File: config.mk
export PLATFORM = asap7
export DESIGN_NAME = rule110_readout_flat
export DESIGN_NICKNAME = d
export VERILOG_FILES = /design/src/rtl/rule110_readout_if.sv /design/src/rtl/rule110_readout.sv /design/src/flat_wrapper.sv
export SDC_FILE = /design/constraint.sdc
export NUM_CORES = 1
export LEC_CHECK = 0
export BUFFER_PORTS_ARGS = -buffer_cell BUFx2_ASAP7_75t_R
export CAP_MARGIN = 20
export CELL_PAD_IN_SITES_DETAIL_PLACEMENT = 1
export CELL_PAD_IN_SITES_GLOBAL_PLACEMENT = 1
export CORE_ASPECT_RATIO = 0.6
export CORE_MARGIN = 1
export CORE_UTILIZATION = 46
export CORNER = TC
export DETAILED_ROUTE_END_ITERATION = 10
export PLACE_DENSITY = 0.85
export REMOVE_ABC_BUFFERS = 1
export SETUP_SLACK_MARGIN = 10.0
export SYNTH_ARGS = -nofsm -noshare
export SYNTH_HDL_FRONTEND = slang
export SYNTH_SLANG_ARGS = --single-unit
File: constraint.sdc
# times in ps, capacitances in fF
create_clock -name clk -period 370 [get_ports clk]
set_input_delay 55.5 -clock clk [delete_from_list [all_inputs] [get_ports clk]]
set_output_delay 55.5 -clock clk [all_outputs]
set_load 0.5 [all_outputs]
File: src/rtl/rule110_readout_if.sv
// Valid/ready word stream carrying snapshot frames from rule110_readout to its consumer.
interface rule110_readout_if #(
  parameter int unsigned W = 32
);
  logic         out_valid;
  logic [W-1:0] out_data;
  logic         out_last;
  logic         out_ready;

  modport master (
    output out_valid,
    output out_data,
    output out_last,
    input  out_ready
  );

  modport slave (
    input  out_valid,
    input  out_data,
    input  out_last,
    output out_ready
  );
endinterface

File: src/rtl/rule110_readout.sv
// Snapshot reader for the Rule 110 state bus: frames {generation header, CELLS/W data words}.
// Define POPCOUNT_EN to append a trailing word holding the snapshot's population count.
module rule110_readout #(
  parameter int unsigned CELLS = 512,
  parameter int unsigned W     = 32,
  parameter int unsigned GEN_W = 16
) (
  input  logic              clk,
  input  logic              rst_n,
  input  logic [CELLS-1:0]  q_in,
  input  logic              load_obs,
  input  logic              snap_req,
  rule110_readout_if.master out_if,
  output logic              busy,
  output logic [7:0]        drop_cnt
);
  localparam int unsigned N    = CELLS / W;
  localparam int unsigned IdxW = (N > 1) ? $clog2(N) : 1;
  localparam logic [IdxW-1:0] LastIdx = IdxW'(N - 1);

  typedef enum logic [1:0] {StIdle, StHdr, StData, StPop} state_e;

  state_e           state_q, state_d;
  logic [CELLS-1:0] snap_q, snap_d;
  logic [GEN_W-1:0] gen_cnt_q, gen_cnt_d;
  logic [GEN_W-1:0] gen_snap_q, gen_snap_d;
  logic [IdxW-1:0]  idx_q, idx_d;
  logic [7:0]       drop_cnt_q, drop_cnt_d;

  logic         valid, last, hs, accept, drop;
  logic [W-1:0] data, data_word;

  assign data_word = snap_q[idx_q*W +: W];

`ifdef POPCOUNT_EN
  localparam int unsigned PopW = $clog2(CELLS) + 1;
  logic [PopW-1:0] pop_q, pop_d, word_ones;

  always_comb begin
    word_ones = '0;
    for (int i = 0; i < W; i++) begin
      word_ones = word_ones + PopW'(data_word[i]);
    end
  end

  always_comb begin
    pop_d = pop_q;
    if (accept) begin
      pop_d = '0;
    end else if (hs && state_q == StData) begin
      pop_d = pop_q + word_ones;
    end
  end

  always_ff @(posedge clk or negedge rst_n) begin
    if (!rst_n) begin
      pop_q <= '0;
    end else begin
      pop_q <= pop_d;
    end
  end
`endif

  // Output decode depends only on registered state, so data/last hold through stalls.
  always_comb begin
    valid = 1'b0;
    last  = 1'b0;
    data  = '0;
    unique case (state_q)
      StIdle: ;
      StHdr: begin
        valid = 1'b1;
        data  = W'(gen_snap_q);
      end
      StData: begin
        valid = 1'b1;
        data  = data_word;
`ifndef POPCOUNT_EN
        last  = (idx_q == LastIdx);
`endif
      end
      StPop: begin
`ifdef POPCOUNT_EN
        valid = 1'b1;
        last  = 1'b1;
        data  = W'(pop_q);
`endif
      end
    endcase
  end

  assign hs     = valid && out_if.out_ready;
  // A request landing on the final-word handshake starts the next frame with no idle gap.
  assign accept = snap_req && ((state_q == StIdle) || (hs && last));
  assign drop   = snap_req && !accept && (state_q != StIdle);

  always_comb begin
    state_d = state_q;
    idx_d   = idx_q;
    unique case (state_q)
      StIdle: ;
      StHdr: begin
        if (hs) begin
          state_d = StData;
          idx_d   = '0;
        end
      end
      StData: begin
        if (hs) begin
          if (idx_q == LastIdx) begin
`ifdef POPCOUNT_EN
            state_d = StPop;
`else
            state_d = StIdle;
`endif
          end else begin
            idx_d = idx_q + 1'b1;
          end
        end
      end
      StPop: begin
`ifdef POPCOUNT_EN
        if (hs) begin
          state_d = StIdle;
        end
`else
        state_d = StIdle;
`endif
      end
    endcase
    if (accept) begin
      state_d = StHdr;
    end
  end

  always_comb begin
    gen_cnt_d  = load_obs ? '0 : ((&gen_cnt_q) ? gen_cnt_q : gen_cnt_q + 1'b1);
    snap_d     = accept ? q_in : snap_q;
    gen_snap_d = accept ? gen_cnt_q : gen_snap_q;
    drop_cnt_d = (drop && !(&drop_cnt_q)) ? drop_cnt_q + 8'd1 : drop_cnt_q;
  end

  always_ff @(posedge clk or negedge rst_n) begin
    if (!rst_n) begin
      state_q    <= StIdle;
      snap_q     <= '0;
      gen_cnt_q  <= '0;
      gen_snap_q <= '0;
      idx_q      <= '0;
      drop_cnt_q <= '0;
    end else begin
      state_q    <= state_d;
      snap_q     <= snap_d;
      gen_cnt_q  <= gen_cnt_d;
      gen_snap_q <= gen_snap_d;
      idx_q      <= idx_d;
      drop_cnt_q <= drop_cnt_d;
    end
  end

  assign out_if.out_valid = valid;
  assign out_if.out_data  = data;
  assign out_if.out_last  = last;
  assign busy             = (state_q != StIdle);
  assign drop_cnt         = drop_cnt_q;

endmodule

File: src/flat_wrapper.sv
// flat-port wrapper written by rule: the top's interface ports become plain ports
module rule110_readout_flat 
#(
  parameter int unsigned CELLS = 512,
  parameter int unsigned W     = 32,
  parameter int unsigned GEN_W = 16
)
  (clk, rst_n, q_in, load_obs, snap_req, busy, drop_cnt, out_if_out_valid, out_if_out_data, out_if_out_last, out_if_out_ready);
  rule110_readout_if #(.W(W)) out_if_i ();
  input  logic clk;
  input  logic rst_n;
  input  logic [CELLS-1:0] q_in;
  input  logic load_obs;
  input  logic snap_req;
  output logic busy;
  output logic [7:0] drop_cnt;
  output wire logic [$bits(out_if_i.out_valid)-1:0] out_if_out_valid;
  output wire logic [$bits(out_if_i.out_data)-1:0] out_if_out_data;
  output wire logic [$bits(out_if_i.out_last)-1:0] out_if_out_last;
  input wire logic [$bits(out_if_i.out_ready)-1:0] out_if_out_ready;
  assign out_if_out_valid = out_if_i.out_valid;
  assign out_if_out_data = out_if_i.out_data;
  assign out_if_out_last = out_if_i.out_last;
  assign out_if_i.out_ready = out_if_out_ready;
  rule110_readout #(.CELLS(CELLS), .W(W), .GEN_W(GEN_W)) u_core (.clk(clk), .rst_n(rst_n), .q_in(q_in), .load_obs(load_obs), .snap_req(snap_req), .out_if(out_if_i), .busy(busy), .drop_cnt(drop_cnt));
endmodule
======== Yosys cells after proc, flatten, opt, wreduce, memory -nomap -nowiden ========
Index checks and enable logic that the tools add are counted.
Widths: inputs -> output; s select.
storage, ports and cells
  bits of input ports ..................... 517
  bits in registers ....................... 558
  output and inout port bits .............. 43
  logic and storage cells ................. 53
operators by class
  equal/unequal tests ..................... 11
  shift operators ......................... 1
  muxes and demuxes ....................... 14
  add/sub/neg operators ................... 3
  reductions and logical operators ........ 18
operators with widths
  cell                   count
  $shiftx 512x10->32     1
  $pmux 32 s2            1
  $mux 16                2
  $add 16x1->16 const B  1
  $reduce_and 16->1      1
  $mux 4                 3
  $ne 3x1->1 const B     3
  $add 8x1->8 const B    1
  $mux 2                 4
  $pmux 4 s2             1
  $reduce_and 4->1       2
  $reduce_and 8->1       1
  $logic_and 1x1->1      6
  $pmux 2 s3             1
  $add 4x1->4 const B    1
  $eq 2x2->1 const B     2
  $eq 4x4->1 const B     1
  $ne 2x1->1 const B     2
  $ne 2x2->1 const B     2
  $reduce_bool 2->1      2
  $reduce_bool 4->1      1
  $eq 2x1->1 const B     1
  $logic_not 1->1        2
  $logic_not 2->1        1
  other kinds (3)        4

======== Longest topological paths before layout ========
Gate-level depths: netlist (run 1).
  depth after elaboration ................. 11
  depth in mapped cells ................... 9
  depth with buffers taken out ............ 5

======== Least setup slack after synthesis (run 1) ========
No wires, ideal clock.
  kind .................................... register to output
  start ................................... register u_core.idx_q[0]
  end ..................................... output port out_if_out_data[7]
  stages on the path, launching flop included .. 9
  arrival ................................. 264.2 ps
  slack ................................... 50.3 ps
  required time ........................... 314.5 ps
  buffers on the path ..................... 4
  path through ............................ DFFASRHQNx1 -> BUFx3 -> BUFx6f -> BUFx3 -> BUFx3 -> OA211x2 -> AO21x1 -> OA21x2 -> AO221x1
between the ends
  cells in the longest elaborated chain, start to end .. 2
ends and longest elaborated chain
  item                    line                    text
  from (decl)             rule110_readout.sv:27   logic [IdxW-1:0] idx_q, idx_d;
  from (signal assigned)  rule110_readout.sv:156  idx_q <= idx_d;
  $shiftx 512x10->32      rule110_readout.sv:33   assign data_word = snap_q[idx_q*W +: W];
  $pmux 32 s2             rule110_readout.sv:69   unique case (state_q)
  to (decl)               flat_wrapper.sv:18      output wire logic [$bits(out_if_i.out_data)-1:0] out_if_out_data;
Every way passes these cells.

======== Worst setup path in the final report (run 1) ========
  start ................................... register u_core.idx_q[1]
  end ..................................... output port out_if_out_data[13]
The elaborated chain is that of the path after synthesis.

==> results of run 1 <==
[final timing paths]
check	start	endpoint	slack [ps]	cells after the start
max	u_core.idx_q[1]$_DFFE_PN0P_	out_if_out_data[13]	-107	6
min	q_in[77]	u_core.snap_q[77]$_DFFE_PN0P_	0.8	4
max reg2reg	u_core.idx_q[2]$_DFFE_PN0P_	u_core.snap_q[391]$_DFFE_PN0P_	-62	13
min reg2reg	u_core.drop_cnt[7]$_DFFE_PN0P_	u_core.drop_cnt[7]$_DFFE_PN0P_	66	1
max in group asynchronous	rst_n	u_core.snap_q[60]$_DFFE_PN0P_	268	4
min in group asynchronous	rst_n	u_core.snap_q[104]$_DFFE_PN0P_	14	4
[layer usage]
metal / up-vias / track usage, % / wire length [µm]
M7: - / 0.0161 / 21
M6: 15 / 0 / 14
M5: 22 / 5.49 / 1450
M4: 1131 / 4.65 / 2920
M3: 5568 / 41.4 / 10600
M2: 23925 / 37.6 / 5180
M1: 13887 / - / -
[per-stage QoR]
stage / setup TNS, ps / util [%]
finish: -22241 / 68.9
global route: -24652 / 68.9
CTS: -14478 / 64.7
detailed placement: -45.9 / 54.4
global placement: -7.65 / 54.4
floorplan: -1317050 / -
[timing repair]
action,CTS,global route
setup buffers,21,40
gates cloned,39,24
pin swaps,9,31
endpoints found under the hold margin,571,283
hold buffers,867,320
setup endpoints to repair,330,566
[area by class of cell]
type,instances,area share (%)
clock buffers,43,1.73
clock inverters,11,0.289
inverters,292,2.05
multi-input cells,1858,28.9
flip-flops and latches,558,33.8
well taps,216,1.01
tie cells,558,3.90
repair buffers,2039,28.4
[worst min-delay path: stages]
cell and delay, ps:
BUFx2 15, BUFx2 18, BUFx2 17, AO21x1 21
[sequential cells by signal, summed over array words and instances, names as in the netlist]
signal	flops
u_core.idx_q	4
u_core.gen_cnt_q	16
u_core.drop_cnt	8
u_core.state_q	2
u_core.snap_q	512
u_core.gen_snap_q	16
[synth_stat cells, types with 12 or more instances]
cell / number / share of area (%)
OA211x2: 211 / 5.8
OAI21x1: 12 / 0.33
AND2x2: 271 / 5.6
AO221x1: 17 / 0.58
AO21x1: 319 / 6.6
OR4x1: 24 / 0.58
BUFx2: 115 / 2.0
DFFASRHQNx1: 558 / 50
INVx1: 291 / 3.0
NAND2x1: 276 / 5.7
NOR2x1: 266 / 5.5
BUFx3: 60 / 1.2
BUFx12f: 29 / 1.8
AO21x2: 250 / 6.0
AO32x1: 16 / 0.44
OR3x1: 61 / 1.3
OA21x2: 103 / 2.5
[placed cells by master, fill, tap and decap left out, types with 3 or more instances in the layout]
master / count
BUFx2: 1735
DFFASRHQNx1: 558
TIEHIx1: 558
AO21x1: 319
INVx1: 290
NAND2x1: 268
NOR2x1: 257
AO21x2: 250
AND2x2: 225
OA211x2: 211
OA21x2: 103
BUFx3: 95
BUFx6f: 89
BUFx12f: 77
OR3x1: 61
AND2x4: 47
BUFx16f: 40
OR4x1: 24
AO221x1: 17
BUFx8: 17
AO32x1: 16
OAI21x1: 12
BUFx4: 11
NOR2x2: 10
NAND2x2: 8
BUFx4f: 8
BUFx10: 7
AND3x1: 6
XNOR2x2: 5
XOR2x2: 5
OR2x2: 5
INVx4: 4
BUFx24: 3
[logic make-up after synthesis]
group | count (synthesis) | synth area share [%]
other | 1 | 0.0103
and+or+nand+nor | 919 | 19.1
AOI/OAI and AO/OA | 929 | 22.2
DFF | 558 | 49.8
xor gates and xnor gates | 10 | 0.378
buffers and inverters | 509 | 8.41
[power groups by stage]
| stage | clock (mW) | sequential (mW) | combinational [mW] |
|---|---|---|---|
| final | 1.34 | 3.59 | 5.80 |
| after global routing | 1.37 | 3.61 | 5.87 |
| after CTS | 1.29 | 3.47 | 4.95 |
| after detailed placement | 0 | 3.51 | 4.33 |
| after global placement | 0 | 3.49 | 4.26 |
| after floorplan | 0 | 3.10 | 2.78 |
==> reports/qor.csv, run 1 <==
metric,value,unit
number of H-tree levels,1,
P_sw,4.13,mW
Crit Path Max Fanout,12,
required time of the critical path,315,ps
syn_area_per_cell,0.145,µm²
multi-input logic area,181,µm²
fill count,7213,
CTS Buffer Depth,3,
die span in y,25.5,µm
fin crit period,477,ps
run status,finished with violations,
Register Area,212,µm²
Synth Warn #,1,
Pwr Total,10.7,mW
Placed Area,495,µm²
clock network power share,12.5,%
worst path setup slack after routing,-107,ps
Boundary Pins,560,
final count of negative-setup-slack endpoints,567,
pwr dens,17100,nW/µm²
Placer Congestion,0.583,
RSZ-0062 raised after global routing,true,
sequential area share after synthesis,49.8,%
Int Power,6.61,mW
fin. max-slew vios,0,
CTS tree,built,
total CTS buffers,29,
"Area growth, synth to finish",47.5,%
CP peak stage delay,67,ps
Crit path arrival time,422,ps
share of layout cells above drive strength 1,55.4,%
Die W,41.2,µm
"Cell Count, Final, Fillers Out",5575,
Net Sw Frac,38.5,%
distinct cell type count after synthesis,34,
async set-reset flop share out of synthesis,100,%
failing checks,setup timing,
leakage,503,nW
CP endpoint kind,output port,
ys flop type,DFFASRHQNx1,
Avg WL per Cell,3.62,µm
Antenna Violating Nets Remaining,0,
"CP delay by family, top",compound AO/OA/AOI/OAI gates,
Final HPWL DP,8700,µm
#FFs+latches synth,558,
CTS sink count,558,
Final Instance Area,626,µm²
Final Hold Vio Count,0,
critical-path cell list,BUFx6f -> AND2x2 -> OA211x2 -> OR4x1 -> AO221x1 -> BUFx2,
Antenna Cells,0,
Total Wirelength,20200,µm
CTS root buf,BUFx8,
Initial DRC Count,1234,
Post-Syn Area,425,µm²
pin count of the biggest net entering global routing,68,
VDD IR max,5.45,mV
Tightest Hold Check Type,in2reg,
worst skew pair latency,106,ps
Vias,44548,
Final period util,129,%
Reg power frac,33.5,%
Worst-path clk slew,28,ps
Port-buffer cells,559,
clk_skew,13.1,ps
Initial Util,46.7,%
worst slew pin tran,176,ps
DRC viols,0,
drt pass-1 iters,5,
Buf/Inv on CP,2,
Comb pwr share,54.0,%
slowest CP cell,DFFASRHQNx1,
Max Cap Violations,0,
WS Path Type,reg2out,
GRT overflow,0,
first-pass GRT wire length,23700,µm
pre-CTS WS,-7.35,ps
Total GRT Usage,18.3,%
nets,5853,
Critical Path Source Type,register,
full die area,1050,µm²
vias in the first global route,37963,
Rel. slew slack,45.0,%
WHS,0.805,ps
std cell rows,86,
dpl cells,4214,
fmax,2100,MHz
Synth Instances,2926,
Vias/cell,7.99,
Core Region,909,µm²
Power figures use the tool's default switching activity.
==> run 2: changes to the inputs <==
CORE_UTILIZATION = 48   (was 46)
PLACE_DENSITY = 0.88   (was 0.85)
clock period = 590 ps   (was 370 ps; I/O delays follow)
==> run 2 against run 1 <==
  * The run now ends clean
  * Non-clock buffer count down 1170
  * Wire length fell by 40%
  * Critical path depth is the same
  * Power down 48%
  * Die area is 3.9% lower
  * Flip-flop and latch count unchanged
  * Core utilization down 11 points
  * Clock skew is 1.7 ps lower
  * Worst setup slack better by 130 ps
  * Via count down 26%
  * Sequential power decreased by 39%
==> reports/qor.csv, run 2 (synthesized netlist as in run 1, its figures left out) <==
metric,value,unit
CTS sink count,558,
Initial DRC Count,1063,
"Most flops, register",u_core.snap_q,
pre-CTS WS,131,ps
Port-buffer cells,559,
fin. max-slew vios,0,
Total GRT Usage,14.0,%
DRC viols,0,
Initial Util,48.3,%
Final HPWL DP,8220,µm
CTS tree,built,
number of H-tree levels,1,
Avg WL per Cell,2.77,µm
nets,4683,
run status,"complete, no violations",
pin count of the biggest net entering global routing,110,
Core Region,880,µm²
Max Cap Violations,0,
Final Hold Vio Count,0,
die span in y,25.0,µm
WS Path Type,reg2out,
Antenna Violating Nets Remaining,0,
worst slew pin tran,286,ps
vias in the first global route,30522,
Worst-path clk slew,21,ps
Antenna Cells,0,
Placer Congestion,0.581,
Die W,40.4,µm
worst path setup slack after routing,19.3,ps
drt pass-1 iters,4,
pwr dens,11000,nW/µm²
Boundary Pins,560,
clk_skew,11.5,ps
Vias/cell,7.53,
final count of negative-setup-slack endpoints,0,
leakage,351,nW
RSZ-0062 raised after global routing,true,
"Cell Count, Final, Fillers Out",4401,
most frequent cells in the layout,"812 x BUFx2, 558 x DFFASRHQNx1, 558 x TIEHIx1",
Critical Path Source Type,register,
share of layout cells above drive strength 1,42.5,%
std cell rows,85,
Final period util,96.7,%
Top Registers,"u_core.snap_q (512), u_core.gen_cnt_q (16), u_core.gen_snap_q (16)",
Crit path arrival time,482,ps
Rel. slew slack,10.8,%
first-pass GRT wire length,17800,µm
Total Wirelength,12200,µm
worst skew pair latency,105,ps
Vias,33136,
total CTS buffers,29,
fmax,1750,MHz
CP endpoint kind,output port,
fin crit period,571,ps
full die area,1010,µm²
Tightest Hold Check Type,in2reg,
VDD IR max,3.54,mV
Largest register FFs,512,
GRT overflow,0,
Crit Path Max Fanout,90,
dpl cells,4094,
"Area growth, synth to finish",20.2,%
CTS root buf,BUFx8,
CTS Buffer Depth,3,
"commonest non-fill, non-tap cell in the layout",BUFx2,
required time of the critical path,501,ps
==> run 2: layout make-up <==
class	instances	area, µm²
Tap cell	213	6.21
Fill cell	6336	370
Inverter	292	12.8
Timing Repair Buffer	869	66.0
Clock inverter	12	1.28
Multi-Input combinational cell	1858	177
Tie cell	558	24.4
Clock buffer	41	10.7
Sequential cell	558	212
==> run 2: worst paths after layout <==
path	start	end	slack, ps	cells after the start
max in group asynchronous	rst_n	u_core.snap_q[507]$_DFFE_PN0P_	369	4
min in group asynchronous	rst_n	u_core.snap_q[457]$_DFFE_PN0P_	17	3
hold reg to reg	u_core.drop_cnt[7]$_DFFE_PN0P_	u_core.drop_cnt[7]$_DFFE_PN0P_	60	1
setup reg to reg	u_core.idx_q[2]$_DFFE_PN0P_	u_core.snap_q[60]$_DFFE_PN0P_	119	7
setup / recovery	u_core.idx_q[0]$_DFFE_PN0P_	out_if_out_data[7]	19	6
hold / removal	q_in[415]	u_core.snap_q[415]$_DFFE_PN0P_	5	2
==> run 2: timing repair <==
item | CTS | global route
endpoints found under the setup margin | 0 | 23
hold endpoints to repair | 210 | 52
gates resized for setup | 0 | 2
hold buffers | 201 | 49
setup buffers | 0 | 4
==> run 2: where the power goes <==
group	switching (mW)	internal, mW	leakage, nW
Clock	0.404	0.390	17.8
Sequential	0.336	1.85	94.9
Combinational	1.29	1.34	238
Total	2.03	3.58	351
==> run 2: per-stage QoR <==
step                power, mW  hold WS, ps  setup TNS (ps)  cell area [µm²]  util [%]
floorplan                4.77         56.7        -1191630              426         -
global placement         4.69         59.6               0              480      54.5
detailed placement       4.74         59.8               0              480      54.5
CTS                      5.55       0.0291               0              506      57.5
global route             5.78       -0.821               0              510      58.0
finish                   5.61         5.17               0              510      58.0
==> run 2: critical path: stages, from the launching register on <==
cell and delay [ps]:
DFFASRHQNx1 69, BUFx6f 33, OA211x2 81, AO21x1 27
OA21x2 28, AO221x1 36, BUFx2 22
==> run 2: routing by layer <==
metal  up-vias  global-route usage [%]  routed length [µm]
M7           -                       0                   0
M6           0                  0.0927                  12
M5           8                    3.01                 569
M4         557                    4.29                1610
M3        2672                    29.2                6020
M2       18353                    32.2                4000
M1       11546                       -                   -
==> run 3: changes to the inputs <==
PLACE_DENSITY = unset   (was 0.88)
PLACE_DENSITY_LB_ADDON = 0.1   (was unset)
==> run 3 against run 2 <==
  * Worst setup slack worse by 11 ps
  * Critical path depth did not move
  * Sequential power about the same
  * Core utilization decreased by 0.60 points
  * Die area unchanged
  * Cell count fell by 1.8%
  * First-iteration DRC count shrank 11%
  * Flip-flop and latch count unchanged
  * Wire length down 6.5%
  * The run now ends with slew limit unresolved
  * Register-to-register slack worse by 6 ps
  * Clock power is 2% lower
  * Highest routed layer is now M5
==> reports/qor.csv, run 3 (synthesized netlist as in run 1, its figures left out) <==
metric,value,unit
crit path from,u_core.idx_q[0]$_DFFE_PN0P_,
RR Endpoint,u_core.snap_q[432]$_DFFE_PN0P_,
"Most flops, register",u_core.snap_q,
required time of the critical path,501,ps
Total GRT Usage,13.3,%
Hold EP,u_core.snap_q[149]$_DFFE_PN0P_,
WS Path Type,reg2out,
Worst Hold Depth,2,
Total Wirelength,11400,µm
"commonest non-fill, non-tap cell in the layout",BUFx2,
WL M3,5710,µm
Rel. slew slack,-10.2,%
number of H-tree levels,1,
Final HPWL DP,7930,µm
Final Hold Vio Count,0,
WHS,4.82,ps
fill count,6361,
routed length on M4,1120,µm
CP endpoint kind,output port,
fmax,1720,MHz
Top Registers,"u_core.snap_q (512), u_core.gen_cnt_q (16), u_core.gen_snap_q (16)",
first-pass GRT wire length,17000,µm
DRC viols,0,
VDD IR max,4.24,mV
clk_skew,11.1,ps
Initial DRC Count,946,
r2r worst-path depth,7,
Pwr Total,5.55,mW
CTS tree,built,
Critical Path Source Type,register,
Max Cap Violations,0,
min-delay src,q_in[149],
final count of negative-setup-slack endpoints,0,
DRT M2 WL,4000,µm
Crit path arrival time,493,ps
Antenna Cells,0,
vias in the first global route,30316,
"reg-to-reg slack, setup",113,ps
pwr dens,11000,nW/µm²
"Area growth, synth to finish",19.0,%
Vias,32086,
CTS root buf,BUFx8,
CTS sink count,558,
RSZ-0062 raised after global routing,true,
worst skew pair latency,103,ps
multi-input logic area,177,µm²
Register Area,212,µm²
Crit Path Max Fanout,115,
Final period util,98.5,%
Largest register FFs,512,
Worst-path clk slew,22,ps
most frequent cells in the layout,"741 x BUFx2, 558 x DFFASRHQNx1, 558 x TIEHIx1",
drt pass-1 iters,4,
leakage,346,nW
worst slew pin tran,353,ps
total CTS buffers,29,
die span in y,25.0,µm
Placer Congestion,0.583,
nets,4606,
failing checks,slew limit,
Die W,40.4,µm
share of layout cells above drive strength 1,41.4,%
run status,finished with violations,
fin. max-slew vios,34,
Core Region,880,µm²
Port-buffer cells,559,
fin crit period,581,ps
worst r2r src,u_core.idx_q[0]$_DFFE_PN0P_,
Boundary Pins,560,
std cell rows,85,
Vias/cell,7.42,
GRT overflow,0,
Antenna Violating Nets Remaining,0,
pin count of the biggest net entering global routing,135,
CTS Buffer Depth,3,
Initial Util,48.3,%
full die area,1010,µm²
Tightest Hold Check Type,in2reg,
Avg WL per Cell,2.64,µm
[run 3: area by class of cell]
| class | instances | share of cell area, % |
|---|---|---|
| Sequential cell | 558 | 41.9 |
| Multi-Input combinational cell | 1858 | 35.1 |
| Timing Repair Buffer | 792 | 12.1 |
| Tie cell | 558 | 4.83 |
| Inverter | 292 | 2.53 |
| Clock buffer | 40 | 2.09 |
| Tap cell | 213 | 1.23 |
| Clock inverter | 11 | 0.237 |
[run 3: through the flow]
stage	std cells	setup slack [ps]	TNS (ps)	cell area, µm²	utilization, %
floorplan	3266	-2194	-1191630	426	-
finish	4322	8.74	0	505	57.4
detailed placement	4085	122	0	479	54.4
global route	4322	5.71	0	505	57.4
global placement	4085	126	0	479	54.4
CTS	4277	14.6	0	501	56.9
[run 3: worst max-delay path by stage]
stage | to | slack, ps
final | out_if_out_data[26] | 9
after global routing | out_if_out_data[25] | 6
after CTS | out_if_out_data[29] | 15
after detailed placement | out_if_out_data[9] | 122
after global placement | out_if_out_data[9] | 126
after floorplan | u_core.snap_q[100]$_DFFE_PN0P_ | -2194
[run 3: critical path, stage by stage, from the launching register on]
cell and delay [ps]:
DFFASRHQNx1 78, BUFx8 51, OA211x2 82, OR3x1 31, OA21x2 18, AO32x1 30
BUFx2 20
[run 3: where the power goes]
group	switching, mW	total [mW]	internal (mW)
clock	0.400	0.782	0.382
sequential	0.325	2.17	1.85
combinational	1.25	2.60	1.35
[run 3: repair_timing]
action | 4_1_cts | 5_1_grt
gates resized for setup | 0 | 4
endpoints found under the setup margin | 2 | 19
hold buffers | 139 | 41
endpoints found under the hold margin | 162 | 41
setup buffers | 2 | 2
pin swaps | 0 | 6
[run 3: per-layer routing]
metal  track usage (%)  part of all wire (%)  up-vias
M7                   0                     0        -
M6                   0                     0        0
M5                3.70                   5.1        0
M4                2.73                   9.8      508
M3                27.9                    50     2110
M2                30.6                    35    18078
M1                   -                     -    11390
